### src/rtl/fp_mul_arbiter.sv
// fp_mul_arbiter: shares one pipelined fixed-point multiplier among NUM_REQ
// requesters. Requesters are granted round-robin, at most one issue per cycle.
// A LATENCY-deep tag pipe carries each requester ID alongside the multiplier.
// Results land in a FIFO whose free space is reserved up front by a credit
// check, so consumer backpressure never loses a product that is in flight.
//
// Ports:
//   clk, rst             clock (rising edge), synchronous active-high reset
//   reqValid/reqReady    per-requester handshake; reqReady is one-hot or zero
//   reqIn1/reqIn2        packed signed operands, requester k at slice k
//   mulIn1/mulIn2        registered operands to the external multiplier
//   mulOut/mulOvf        product and overflow, LATENCY cycles after issue
//   rspValid/rspReady    result handshake (first-word-fall-through FIFO head)
//   rspId/rspData/rspOvf requester ID, product and overflow of the head entry
//   ovfCount             saturating count of overflowed products written to
//                        the FIFO; present only when FP_MUL_ARB_OVF_COUNT_EN
//                        is defined
module fp_mul_arbiter #(
  parameter int unsigned NUM_REQ    = 4,
  parameter int unsigned WI1        = 3,
  parameter int unsigned WF1        = 4,
  parameter int unsigned WI2        = 4,
  parameter int unsigned WF2        = 3,
  parameter int unsigned LATENCY    = 3,
  parameter int unsigned FIFO_DEPTH = 4
) (
  input  logic                                  clk,
  input  logic                                  rst,
  input  logic [NUM_REQ-1:0]                    reqValid,
  output logic [NUM_REQ-1:0]                    reqReady,
  input  logic [NUM_REQ*(WI1+WF1)-1:0]          reqIn1,
  input  logic [NUM_REQ*(WI2+WF2)-1:0]          reqIn2,
  output logic [WI1+WF1-1:0]                    mulIn1,
  output logic [WI2+WF2-1:0]                    mulIn2,
  input  logic [WI1+WI2+WF1+WF2-1:0]            mulOut,
  input  logic                                  mulOvf,
  output logic                                  rspValid,
  input  logic                                  rspReady,
  output logic [$clog2(NUM_REQ)-1:0]            rspId,
  output logic [WI1+WI2+WF1+WF2-1:0]            rspData,
  output logic                                  rspOvf
`ifdef FP_MUL_ARB_OVF_COUNT_EN
  ,
  output logic [15:0]                           ovfCount
`endif
);

  localparam int unsigned W1 = WI1 + WF1;
  localparam int unsigned W2 = WI2 + WF2;
  localparam int unsigned WP = WI1 + WI2 + WF1 + WF2;
  localparam int unsigned IW = $clog2(NUM_REQ);
  localparam int unsigned AW = $clog2(FIFO_DEPTH);
  localparam int unsigned CW = $clog2(FIFO_DEPTH + 1);
  localparam int unsigned SW = CW + 1;

  // Arbitration state
  logic [IW-1:0]      ptr;
  logic [IW-1:0]      grant_idx;
  logic               grant_found;
  logic               issue_ok;
  logic               xfer;
  logic [W1-1:0]      sel_in1;
  logic [W2-1:0]      sel_in2;

  // Tag pipe
  logic [LATENCY-1:0] tag_v;
  logic [IW-1:0]      tag_id [LATENCY];
  logic [CW-1:0]      inflight;
  logic               wr;

  // Result FIFO
  logic [IW-1:0]      fifo_id   [FIFO_DEPTH];
  logic [WP-1:0]      fifo_data [FIFO_DEPTH];
  logic               fifo_ovf  [FIFO_DEPTH];
  logic [AW-1:0]      wr_ptr;
  logic [AW-1:0]      rd_ptr;
  logic [CW-1:0]      count;
  logic               pop;

  // Credit check on registered occupancy: FIFO entries plus products in flight
  assign issue_ok = (SW'(count) + SW'(inflight)) < SW'(FIFO_DEPTH);

  // Round-robin search starting at ptr
  always_comb begin
    int unsigned cand;
    logic [IW-1:0] cand_idx;
    cand        = 0;
    cand_idx    = '0;
    grant_found = 1'b0;
    grant_idx   = '0;
    for (int unsigned i = 0; i < NUM_REQ; i++) begin
      cand = 32'(ptr) + i;
      if (cand >= NUM_REQ) cand = cand - NUM_REQ;
      cand_idx = IW'(cand);
      if (!grant_found && reqValid[cand_idx]) begin
        grant_found = 1'b1;
        grant_idx   = cand_idx;
      end
    end
  end

  // Winner operand mux
  always_comb begin
    sel_in1 = '0;
    sel_in2 = '0;
    for (int unsigned k = 0; k < NUM_REQ; k++) begin
      if (grant_idx == IW'(k)) begin
        sel_in1 = reqIn1[k*W1 +: W1];
        sel_in2 = reqIn2[k*W2 +: W2];
      end
    end
  end

  assign xfer     = !rst && grant_found && issue_ok;
  assign reqReady = xfer ? (NUM_REQ'(1) << grant_idx) : '0;

  assign wr       = tag_v[LATENCY-1];
  assign rspValid = !rst && (count != '0);
  assign pop      = rspValid && rspReady;
  assign rspId    = rspValid ? fifo_id[rd_ptr]   : '0;
  assign rspData  = rspValid ? fifo_data[rd_ptr] : '0;
  assign rspOvf   = rspValid ? fifo_ovf[rd_ptr]  : 1'b0;

  // Control registers: pointer, operands, tag pipe, occupancy
  always_ff @(posedge clk) begin
    if (rst) begin
      ptr      <= '0;
      mulIn1   <= '0;
      mulIn2   <= '0;
      tag_v    <= '0;
      inflight <= '0;
      count    <= '0;
      wr_ptr   <= '0;
      rd_ptr   <= '0;
    end else begin
      if (xfer) begin
        ptr    <= (grant_idx == IW'(NUM_REQ - 1)) ? '0 : grant_idx + IW'(1);
        mulIn1 <= sel_in1;
        mulIn2 <= sel_in2;
      end
      tag_v[0] <= xfer;
      for (int unsigned k = 1; k < LATENCY; k++) tag_v[k] <= tag_v[k-1];
      inflight <= inflight + CW'(xfer) - CW'(wr);
      count    <= count + CW'(wr) - CW'(pop);
      if (wr)  wr_ptr <= wr_ptr + AW'(1);
      if (pop) rd_ptr <= rd_ptr + AW'(1);
    end
  end

  // Tag IDs and FIFO storage need no reset; validity lives in tag_v and count
  always_ff @(posedge clk) begin
    tag_id[0] <= grant_idx;
    for (int unsigned k = 1; k < LATENCY; k++) tag_id[k] <= tag_id[k-1];
    if (wr) begin
      fifo_id[wr_ptr]   <= tag_id[LATENCY-1];
      fifo_data[wr_ptr] <= mulOut;
      fifo_ovf[wr_ptr]  <= mulOvf;
    end
  end

`ifdef FP_MUL_ARB_OVF_COUNT_EN
  // Saturating overflow counter over products accepted into the FIFO
  always_ff @(posedge clk) begin
    if (rst) begin
      ovfCount <= '0;
    end else if (wr && mulOvf && (ovfCount != 16'hFFFF)) begin
      ovfCount <= ovfCount + 16'd1;
    end
  end
`endif

endmodule

### config.mk
export PLATFORM = asap7
export DESIGN_NAME = fp_mul_arbiter
export DESIGN_NICKNAME = d
export VERILOG_FILES = /design/src/rtl/fp_mul_arbiter.sv
export SDC_FILE = /design/constraint.sdc
export NUM_CORES = 1
export LEC_CHECK = 0
export BUFFER_PORTS_ARGS = -buffer_cell BUFx3_ASAP7_75t_R
export CAP_MARGIN = 20
export CORE_MARGIN = 1
export CORE_UTILIZATION = 45
export CORNER = TC
export CTS_BUF_LIST = BUFx8_ASAP7_75t_R
export CTS_CLUSTER_DIAMETER = 40
export DETAILED_ROUTE_END_ITERATION = 16
export GPL_TIMING_DRIVEN = 0
export HOLD_SLACK_MARGIN = 8.0
export PLACE_DENSITY = 0.69
export SYNTH_ARGS = -nofsm -noshare
export SYNTH_HDL_FRONTEND = slang
export SYNTH_SLANG_ARGS = --single-unit
### constraint.sdc
# times in ps, capacitances in fF
create_clock -name clk -period 480 [get_ports clk]
set_clock_uncertainty 20 [all_clocks]
set_input_delay 72 -clock clk [delete_from_list [all_inputs] [get_ports clk]]
set_output_delay 72 -clock clk [all_outputs]
set_load 1 [all_outputs]
==> results.py, run 1 <==
metrics = {
    "sta": {
        "maxSlewViolCount": 0,
        "timing.final.crit_share_pct": 92.7,
        "setup_violations": 0,
        "max_clock_freq_mhz": 2250,
        "worst_slack_ps": 35.3,
        "slew_headroom_pct": 69.4,
        "fin_crit_ps": 445,
        "max_slew.worst_pin.slew_ps": 97.9,
        "hold_violations": 0,
        "rsz0062_at_grt": "false",
        "fin_tns_setup_ps": 0,
    },
    "die": {
        "io_pins": 114,
        "rows": 46,
        "initial_core_util_pct": 46.5,
        "die-width_um": 14.8,
        "core_um2": 158,
        "dieArea_um2": 218,
        "fp.dieH_um": 14.8,
    },
    "global_route": {
        "grt_max_degree": 17,
        "grt_pass1_wl_mm": 2.45,
        "grt-ovfl-total": 0,
        "grt_use_total_pct": 9.02,
        "grt_pass1_vias": 5231,
    },
    "pwr": {
        "powerDensity_nw_per_um2": 10900,
        "comb_power_share_pct": 36.7,
        "p_total_mw": 0.956,
        "p_sw_share_pct": 29.0,
        "ir_drop_mv": 2.76,
        "p_int_mw": 0.679,
        "total_leakage_power_nw": 83.9,
        "p_switching_mw": 0.277,
        "seq_power_share_pct": 45.8,
        "p_clk_share_pct": 17.5,
    },
    "worst_hold_path": {
        "hold_class": "in2reg",
        "whs_path_depth": 2,
        "min-delay-start": "mulOut[2]",
        "min_to": "fifo_data[0][2]$_DFFE_PP_",
    },
    "worst_setup_path": {
        "reg2reg_slack_ps": 68,
        "critPathCaptureType": "primary output",
        "timing.rr.start": "count[0]$_SDFF_PP0_",
        "critPathMaxFanout": 10,
        "r2r_end": "inflight[2]$_SDFF_PP0_",
        "critical_path_arrival_ps": 353,
        "cp-start-kind": "flip-flop",
        "crit_type": "reg2out",
        "rr_worst_depth": 10,
        "crit_required_ps": 388,
    },
    "clock_network": {
        "cts_tree": "done",
        "cts_setup_buffers": 0,
        "clockRootBuffer": "BUFx8",
        "h-tree-depth": 3,
        "cts_buffers": 9,
        "clock_path_buffers": 2,
        "clock_latency_ps": 55,
        "path_clk_slew_ps": 19,
        "cts_resized": 0,
        "hold_buffers": 0,
        "clock-sinks": 105,
    },
    "cells_and_area": {
        "post-route-util_pct": 55.9,
        "final_area_um2": 88.1,
        "diodes": 0,
        "syn2layout_area_growth_pct": 20.3,
        "final_cell_mix": "114 x BUFx3, 105 x DFFHQNx1, 82 x INVx1, 62 x AO21x1, 61 x NAND2x1",
        "drive_gt1_share_pct": 40.3,
        "fillers": 796,
        "fin_nets": 784,
        "final_common_cell": "BUFx3",
    },
    "logic_synthesis": {
        "syn_inst": 580,
        "syn_nets": 660,
        "syn_area_um2": 73.2,
        "seq_area_frac_synth_pct": 41.8,
        "synthDistinctLibCells": 29,
        "synth_seq_cells": 105,
        "avgSynthCellArea_um2": 0.126,
        "ys_top_cells_by_area": "DFFHQNx1 42%, AO21x1 7.4%, NAND2x1 7.3%, NOR2x1 6.2%, OA211x2 5.7%",
        "synth_area_leader_cell": "DFFHQNx1",
        "yosys.area.top_type_share_pct": 41.8,
        "synth_warnings": 2,
    },
    "placed_design": {
        "portBuffers": 113,
        "placed_area_um2": 85.8,
        "routabilityCongestion": 0.561,
        "place_worst_setup_slack_ps": 47.4,
        "place_hpwl_mm": 1.19,
    },
    "detailed_routing": {
        "routed_wl_mm": 1.57,
        "via_per_inst": 6.59,
        "drc": 0,
        "drt_iter0_drc": 108,
        "wl_m2_um": 576,
        "antenna_left": 0,
        "top_layer": "M5",
        "vias": 5280,
        "dr.pass1.iters": 4,
        "m3_length_um": 754,
        "wl_per_cell_um": 1.96,
        "dr_wl_m4_um": 186,
    },
    "run": {
        "max_cap_viol_count": 0,
    },
    "run_status": {
        "status": "complete, no violations",
    },
}
==> through the flow <==
step,std cells,hold slack (ps)
final,801,18.7
after global routing,801,16.2
after CTS,801,17.3
after detailed placement,785,22.7
after global placement,785,22.6
after floorplan,580,22.4
==> power groups by stage <==
stage	Combinational (mW)	Sequential, mW	Clock, mW
finish	0.351	0.438	0.167
CTS	0.353	0.439	0.170
floorplan	0.270	0.444	0
global route	0.369	0.442	0.177
detailed placement	0.351	0.449	0
global placement	0.347	0.448	0
==> layer usage <==
layer / vias up / global-route usage, %
M3: 288 / 18.3
M6: 0 / 0
M1: 2156 / -
M7: - / 0
M2: 2780 / 18.2
M5: 0 / 3.11
M4: 56 / 4.34
==> flip-flops by register name, summed over array words and instances, names as in the netlist, named ones only <==
name and count:
inflight 3, tag_id 6, count 3, fifo_data 56
mulIn1 7, fifo_ovf 4, mulIn2 7, tag_v 3
wr_ptr 2, rd_ptr 2, ptr 2, fifo_id 8
==> cell families (layout without fill, tap and decap cells) <==
| family | Yosys count | in the layout | synth area share (%) |
|---|---|---|---|
| adder cells (fa/ha/maj) | 3 | 3 | 0.737 |
| AND/OR/NAND/NOR | 171 | 171 | 21.3 |
| XOR/XNOR | 9 | 9 | 1.97 |
| buffers and inverters | 120 | 249 | 8.98 |
| flip-flops | 105 | 105 | 41.8 |
| AO/OA/AOI/OAI | 172 | 172 | 25.2 |
==> critical path: stages, from the launching register on <==
cell	delay [ps]
DFFHQNx1	66
OR2x2	29
MAJx2	24
AND5x2	52
BUFx2	39
BUFx2	38
AND3x1	29
BUFx3	18
==> layout make-up <==
type / instances / area, um^2 / share of cell area (%)
sequential: 105 / 30.6 / 34.8
clock inverter: 5 / 0.350 / 0.397
clock buffer: 11 / 1.92 / 2.19
tap: 92 / 2.68 / 3.05
timing repair buffer: 113 / 9.89 / 11.2
multi-input combinational: 355 / 36.0 / 40.9
buffer: 36 / 2.83 / 3.21
inverter: 84 / 3.75 / 4.25
==> worst max path at each step <==
stage	from	to	slack, ps	depth (start not counted)
after global placement	reqValid[0]	inflight[2]$_SDFF_PP0_	49	10
final	count[0]$_SDFF_PP0_	reqReady[1]	35	7
after detailed placement	reqValid[0]	inflight[2]$_SDFF_PP0_	47	10
after floorplan	reqValid[1]	inflight[2]$_SDFF_PP0_	92	9
after global routing	count[0]$_SDFF_PP0_	reqReady[1]	19	7
after CTS	count[0]$_SDFF_PP0_	reqReady[1]	32	7
==> Yosys cell counts <==
cell      count
AND5x2        1
OA21x2       40
BUFx12f       1
OR3x1        17
NOR2x1       52
OR4x2         1
AOI211x1      1
OAI21x1       2
INVx5         1
MAJx2         1
AO21x1       62
AND3x1       10
DFFHQNx1    105
AO221x2       2
XNOR2x2       4
OR2x2         2
AND2x4        7
BUFx3         1
AO221x1      14
INVx1        82
XOR2x2        5
FAx1          2
NAND2x1      61
AOI22x1       1
OA211x2      36
BUFx2        34
INVx2         1
AND2x2       20
AO22x1       14
No activity file was read; power rests on OpenSTA's default activity.
==> run 2: changes to the inputs <==
Settings changed: CORE_UTILIZATION 45 to 57, PLACE_DENSITY 0.69 to 0.83.
==> run 2 against run 1 <==
Effect of this change: critical path depth stayed put; die area is 18% lower; cell count is 1.4% lower; setup slack worse by 1.8 ps; register-to-register slack worse by 2 ps; sequential power hardly changed; clock-buffer cell count is 1 higher; global-route usage is 1.8 points higher; combinational power hardly changed; flip-flop and latch count stayed put; largest cell class unchanged.
==> results.py, run 2 (synthesis gave the netlist of run 1 again) <==
metrics = {
    "worst_setup_path": {
        "timing.rr.start": "count[0]$_SDFF_PP0_",
        "cp_top_family": "simple AND/OR/NAND/NOR gates",
        "cp-start-kind": "flip-flop",
        "crit_chain": "OR2x2 > MAJx2 > AND5x2 > BUFx2 > BUFx2 > AND3x1 > BUFx3",
        "reg2reg_slack_ps": 66,
        "critPathCaptureType": "primary output",
        "crit_top_cell": "BUFx2",
        "r2r_end": "inflight[2]$_SDFF_PP0_",
        "critPathMaxFanout": 10,
        "critical_path_arrival_ps": 355,
        "worst-path-buf-inv": 3,
        "cp_slowest_stage_delay_ps": 65,
        "crit_type": "reg2out",
        "critical_path.slowest_cell": "DFFHQNx1",
        "rr_worst_depth": 10,
        "crit_required_ps": 388,
    },
    "cells_and_area": {
        "post-route-util_pct": 70.3,
        "fin_nets": 784,
        "top_register": "fifo_data",
        "final_area_um2": 87.8,
        "final_common_cell": "BUFx3",
        "syn2layout_area_growth_pct": 19.9,
        "diodes": 0,
        "largest_reg_flops": 56,
        "drive_gt1_share_pct": 40.1,
        "final_cell_mix": "114 x BUFx3, 105 x DFFHQNx1, 83 x INVx1, 62 x AO21x1, 61 x NAND2x1",
        "reg_top3": "fifo_data (56), fifo_id (8)",
    },
    "worst_hold_path": {
        "min_to": "fifo_data[2][2]$_DFFE_PP_",
        "min-delay-start": "mulOut[2]",
        "hold_class": "in2reg",
        "whs_path_depth": 2,
    },
    "clock_network": {
        "clock-sinks": 105,
        "cts_tree": "done",
        "cts_resized": 0,
        "path_clk_slew_ps": 18,
        "clock_latency_ps": 55,
        "h-tree-depth": 3,
        "clock_path_buffers": 2,
        "hold_buffers": 0,
        "clockRootBuffer": "BUFx8",
        "cts_setup_buffers": 0,
        "cts_buffers": 9,
    },
    "placed_design": {
        "placed_area_um2": 85.5,
        "portBuffers": 113,
        "place_worst_setup_slack_ps": 50.5,
        "place_hpwl_mm": 1.16,
        "routabilityCongestion": 0.538,
    },
    "detailed_routing": {
        "dr.pass1.iters": 4,
        "via_per_inst": 6.75,
        "drt_iter0_drc": 58,
        "routed_wl_mm": 1.54,
        "antenna_left": 0,
        "vias": 5335,
        "wl_per_cell_um": 1.95,
        "drc": 0,
    },
    "die": {
        "core_um2": 125,
        "dieArea_um2": 178,
        "initial_core_util_pct": 58.6,
        "io_pins": 114,
        "die-width_um": 13.3,
        "fp.dieH_um": 13.3,
        "rows": 41,
    },
    "pwr": {
        "comb_power_share_pct": 36.6,
        "p_int_mw": 0.684,
        "p_sw_share_pct": 28.7,
        "p_switching_mw": 0.275,
        "seq_power_share_pct": 45.8,
        "ir_drop_mv": 7.28,
        "p_clk_share_pct": 17.6,
        "total_leakage_power_nw": 84.0,
        "powerDensity_nw_per_um2": 10900,
        "p_total_mw": 0.959,
    },
    "sta": {
        "slew_headroom_pct": 69.7,
        "maxSlewViolCount": 0,
        "max_clock_freq_mhz": 2240,
        "rsz0062_at_grt": "false",
        "hold_violations": 0,
        "fin_crit_ps": 447,
        "setup_violations": 0,
        "fin_tns_setup_ps": 0,
        "worst_slack_ps": 33.5,
        "max_slew.worst_pin.slew_ps": 97.1,
        "timing.final.crit_share_pct": 93.0,
    },
    "global_route": {
        "grt_pass1_wl_mm": 2.46,
        "grt_pass1_vias": 5316,
        "grt_max_degree": 16,
        "grt-ovfl-total": 0,
        "grt_use_total_pct": 10.8,
    },
    "run": {
        "max_cap_viol_count": 0,
    },
    "run_status": {
        "status": "complete, no violations",
    },
}
run 2: area by class of cell:
class | count | area (um^2)
Buffer | 36 | 2.83
Clock buffer | 12 | 2.10
Clock inverter | 3 | 0.190
Fill cell | 658 | 37.1
Inverter | 84 | 3.75
Multi-Input combinational cell | 355 | 36.0
Sequential cell | 105 | 30.6
Tap cell | 82 | 2.39
Timing Repair Buffer | 113 | 9.89
run 2: worst reg2reg max path, delay by kind of cell (launching register included):
kind	cells	stage delay (ps)
XOR/XNOR	2	70
buffers and inverters	2	78
adder cells (fa/ha/maj)	2	52
AND/OR/NAND/NOR	4	118
flip-flops	1	64
run 2: routing by layer:
metal  share of wire, %  global-route usage, %  wire length, um
M2                   35                   22.7              544
M3                   49                   22.0              751
M4                   11                   3.80              169
M5                  4.6                   4.50               71
M6                    0                      0                0
M7                    0                      0                0
run 2: metrics by stage:
stage | instances | hold slack, ps
6_report | 790 | 18.9
3_5_place_dp | 775 | 23.3
3_3_place_gp | 775 | 22.9
5_1_grt | 790 | 16.5
2_1_floorplan | 580 | 22.4
4_1_cts | 790 | 17.8
run 2: worst max path at each step:
stage	slack [ps]	end	startpoint	depth (start not counted)
after detailed placement	51	inflight[2]$_SDFF_PP0_	reqValid[0]	10
after global routing	22	reqReady[3]	count[0]$_SDFF_PP0_	7
after CTS	34	reqReady[1]	count[0]$_SDFF_PP0_	7
after floorplan	92	inflight[2]$_SDFF_PP0_	reqValid[1]	9
after global placement	52	inflight[2]$_SDFF_PP0_	reqValid[0]	10
final	33	reqReady[1]	count[0]$_SDFF_PP0_	7
run 2: power by group through the flow:
stage / Combinational (mW) / Sequential (mW) / Clock (mW)
5_1_grt: 0.369 / 0.443 / 0.178
4_1_cts: 0.352 / 0.440 / 0.171
2_1_floorplan: 0.270 / 0.444 / 0
3_5_place_dp: 0.351 / 0.449 / 0
3_3_place_gp: 0.346 / 0.448 / 0
6_report: 0.351 / 0.439 / 0.169
==> run 3: changes to the inputs <==
Settings changed: CORE_UTILIZATION 57 to 60, PLACE_DENSITY 0.83 to 0.87.
Clock period 480 ps to 520 ps, I/O delays scaled along.
==> run 3 against run 2 <==
Effect of this change: largest power group unchanged; clock power fell by 15%; routed wire length fell by 2.3%; utilization rose by 3.2 points.
==> results.py, run 3 (synthesis gave the netlist of run 1 again) <==
metrics = {
    "run_status": {
        "status": "complete, no violations",
    },
    "worst_setup_path": {
        "timing.rr.start": "inflight[0]$_SDFF_PP0_",
        "cp_slowest_stage_delay_ps": 65,
        "r2r_end": "inflight[2]$_SDFF_PP0_",
        "reg2reg_slack_ps": 110,
        "crit_type": "reg2out",
        "crit_top_cell": "BUFx2",
        "rr_worst_depth": 10,
        "cp-start-kind": "flip-flop",
        "worst-path-buf-inv": 3,
        "critical_path_arrival_ps": 356,
        "critical_path.slowest_cell": "DFFHQNx1",
        "critPathMaxFanout": 10,
        "crit_required_ps": 422,
        "crit_chain": "OR2x2 > MAJx2 > AND5x2 > BUFx2 > BUFx2 > AND3x1 > BUFx3",
        "cp_top_family": "simple AND/OR/NAND/NOR gates",
        "critPathCaptureType": "primary output",
    },
    "detailed_routing": {
        "routed_wl_mm": 1.50,
        "via_per_inst": 6.77,
        "m3_length_um": 747,
        "drc": 0,
        "vias": 5331,
        "wl_m2_um": 490,
        "drt_iter0_drc": 69,
        "antenna_left": 0,
        "dr_wl_m4_um": 203,
        "wl_per_cell_um": 1.90,
        "dr.pass1.iters": 6,
    },
    "cells_and_area": {
        "seqCellArea_um2": 30.6,
        "post-route-util_pct": 73.5,
        "diodes": 0,
        "syn2layout_area_growth_pct": 19.4,
        "final_cells": 788,
        "reg_top3": "fifo_data (56), fifo_id (8)",
        "largest_reg_flops": 56,
        "fin_nets": 784,
        "drive_gt1_share_pct": 40.3,
        "final_area_um2": 87.5,
        "multi_input_area_um2": 36.0,
        "final_cell_mix": "114 x BUFx3, 105 x DFFHQNx1, 82 x INVx1, 62 x AO21x1, 61 x NAND2x1",
        "fillers": 589,
        "final_common_cell": "BUFx3",
        "top_register": "fifo_data",
    },
    "sta": {
        "fin_crit_ps": 454,
        "max_clock_freq_mhz": 2200,
        "maxSlewViolCount": 0,
        "slew_headroom_pct": 70.2,
        "fin_tns_setup_ps": 0,
        "worst_slack_ps": 66.4,
        "setup_violations": 0,
        "timing.final.crit_share_pct": 87.2,
        "hold_violations": 0,
        "rsz0062_at_grt": "false",
        "hold_ws_ps": 20.9,
        "max_slew.worst_pin.slew_ps": 95.3,
    },
    "pwr": {
        "seq_power_share_pct": 46.4,
        "total_leakage_power_nw": 83.5,
        "p_switching_mw": 0.257,
        "p_sw_share_pct": 29.5,
        "p_clk_share_pct": 16.4,
        "p_total_mw": 0.872,
        "powerDensity_nw_per_um2": 9970,
        "comb_power_share_pct": 37.2,
        "ir_drop_mv": 6.06,
        "p_int_mw": 0.615,
    },
    "global_route": {
        "grt_pass1_vias": 5327,
        "grt-ovfl-total": 0,
        "grt_pass1_wl_mm": 2.46,
        "grt_use_total_pct": 11.4,
        "grt_max_degree": 17,
    },
    "clock_network": {
        "clock_path_buffers": 2,
        "cts_tree": "done",
        "cts_setup_buffers": 0,
        "clock-sinks": 105,
        "h-tree-depth": 3,
        "cts_resized": 0,
        "cts_buffers": 9,
        "clockRootBuffer": "BUFx8",
        "clock_latency_ps": 56,
        "hold_buffers": 0,
        "path_clk_slew_ps": 19,
    },
    "worst_hold_path": {
        "min-delay-start": "tag_id[0][3]$_DFF_P_",
        "min_to": "tag_id[0][5]$_DFF_P_",
        "hold_class": "reg2reg",
        "whs_path_depth": 1,
    },
    "placed_design": {
        "portBuffers": 113,
        "routabilityCongestion": 0.540,
        "place_hpwl_mm": 1.14,
        "place_worst_setup_slack_ps": 83.9,
        "place_inst": 773,
        "placed_area_um2": 85.5,
    },
    "run": {
        "max_cap_viol_count": 0,
    },
    "die": {
        "dieArea_um2": 170,
        "die-width_um": 13.0,
        "initial_core_util_pct": 61.6,
        "core_um2": 119,
        "rows": 40,
        "io_pins": 114,
        "fp.dieH_um": 13.0,
    },
}
run 3: cell types whose count changed in the layout (fill, tap and decap cells not counted):
cell   change
INVx3      +3
INVx1      -1
INVx2      +1
BUFx8      -3
run 3: worst max-delay path by stage:
stage | startpoint | to | slack [ps] | cells past startpoint
3_3_place_gp | reqValid[0] | inflight[2]$_SDFF_PP0_ | 85 | 10
3_5_place_dp | reqValid[0] | inflight[2]$_SDFF_PP0_ | 84 | 10
2_1_floorplan | reqValid[1] | inflight[2]$_SDFF_PP0_ | 126 | 9
4_1_cts | count[0]$_SDFF_PP0_ | reqReady[3] | 66 | 7
6_report | count[0]$_SDFF_PP0_ | reqReady[3] | 66 | 7
5_1_grt | count[0]$_SDFF_PP0_ | reqReady[3] | 53 | 7
run 3: metal layers:
metal	track usage, %	share of wire, %
M3	23.4	50
M4	5.62	14
M2	23.2	33
M7	0	0
M5	3.32	3.9
M6	0	0
run 3: power by group through the flow:
stage                     Combinational (mW)  Clock, mW  Sequential, mW
after floorplan                        0.249          0           0.409
after global placement                 0.320          0           0.413
after detailed placement               0.324          0           0.415
after CTS                              0.325      0.144           0.405
after global routing                   0.340      0.151           0.409
final                                  0.324      0.143           0.405
run 3: layout make-up:
type	count	area share [%]
Buffer	36	3.23
Clock buffer	9	1.80
Clock inverter	6	0.483
Inverter	84	4.28
Multi-Input combinational cell	355	41.2
Sequential cell	105	35.0
Tap cell	80	2.67
Timing Repair Buffer	113	11.3
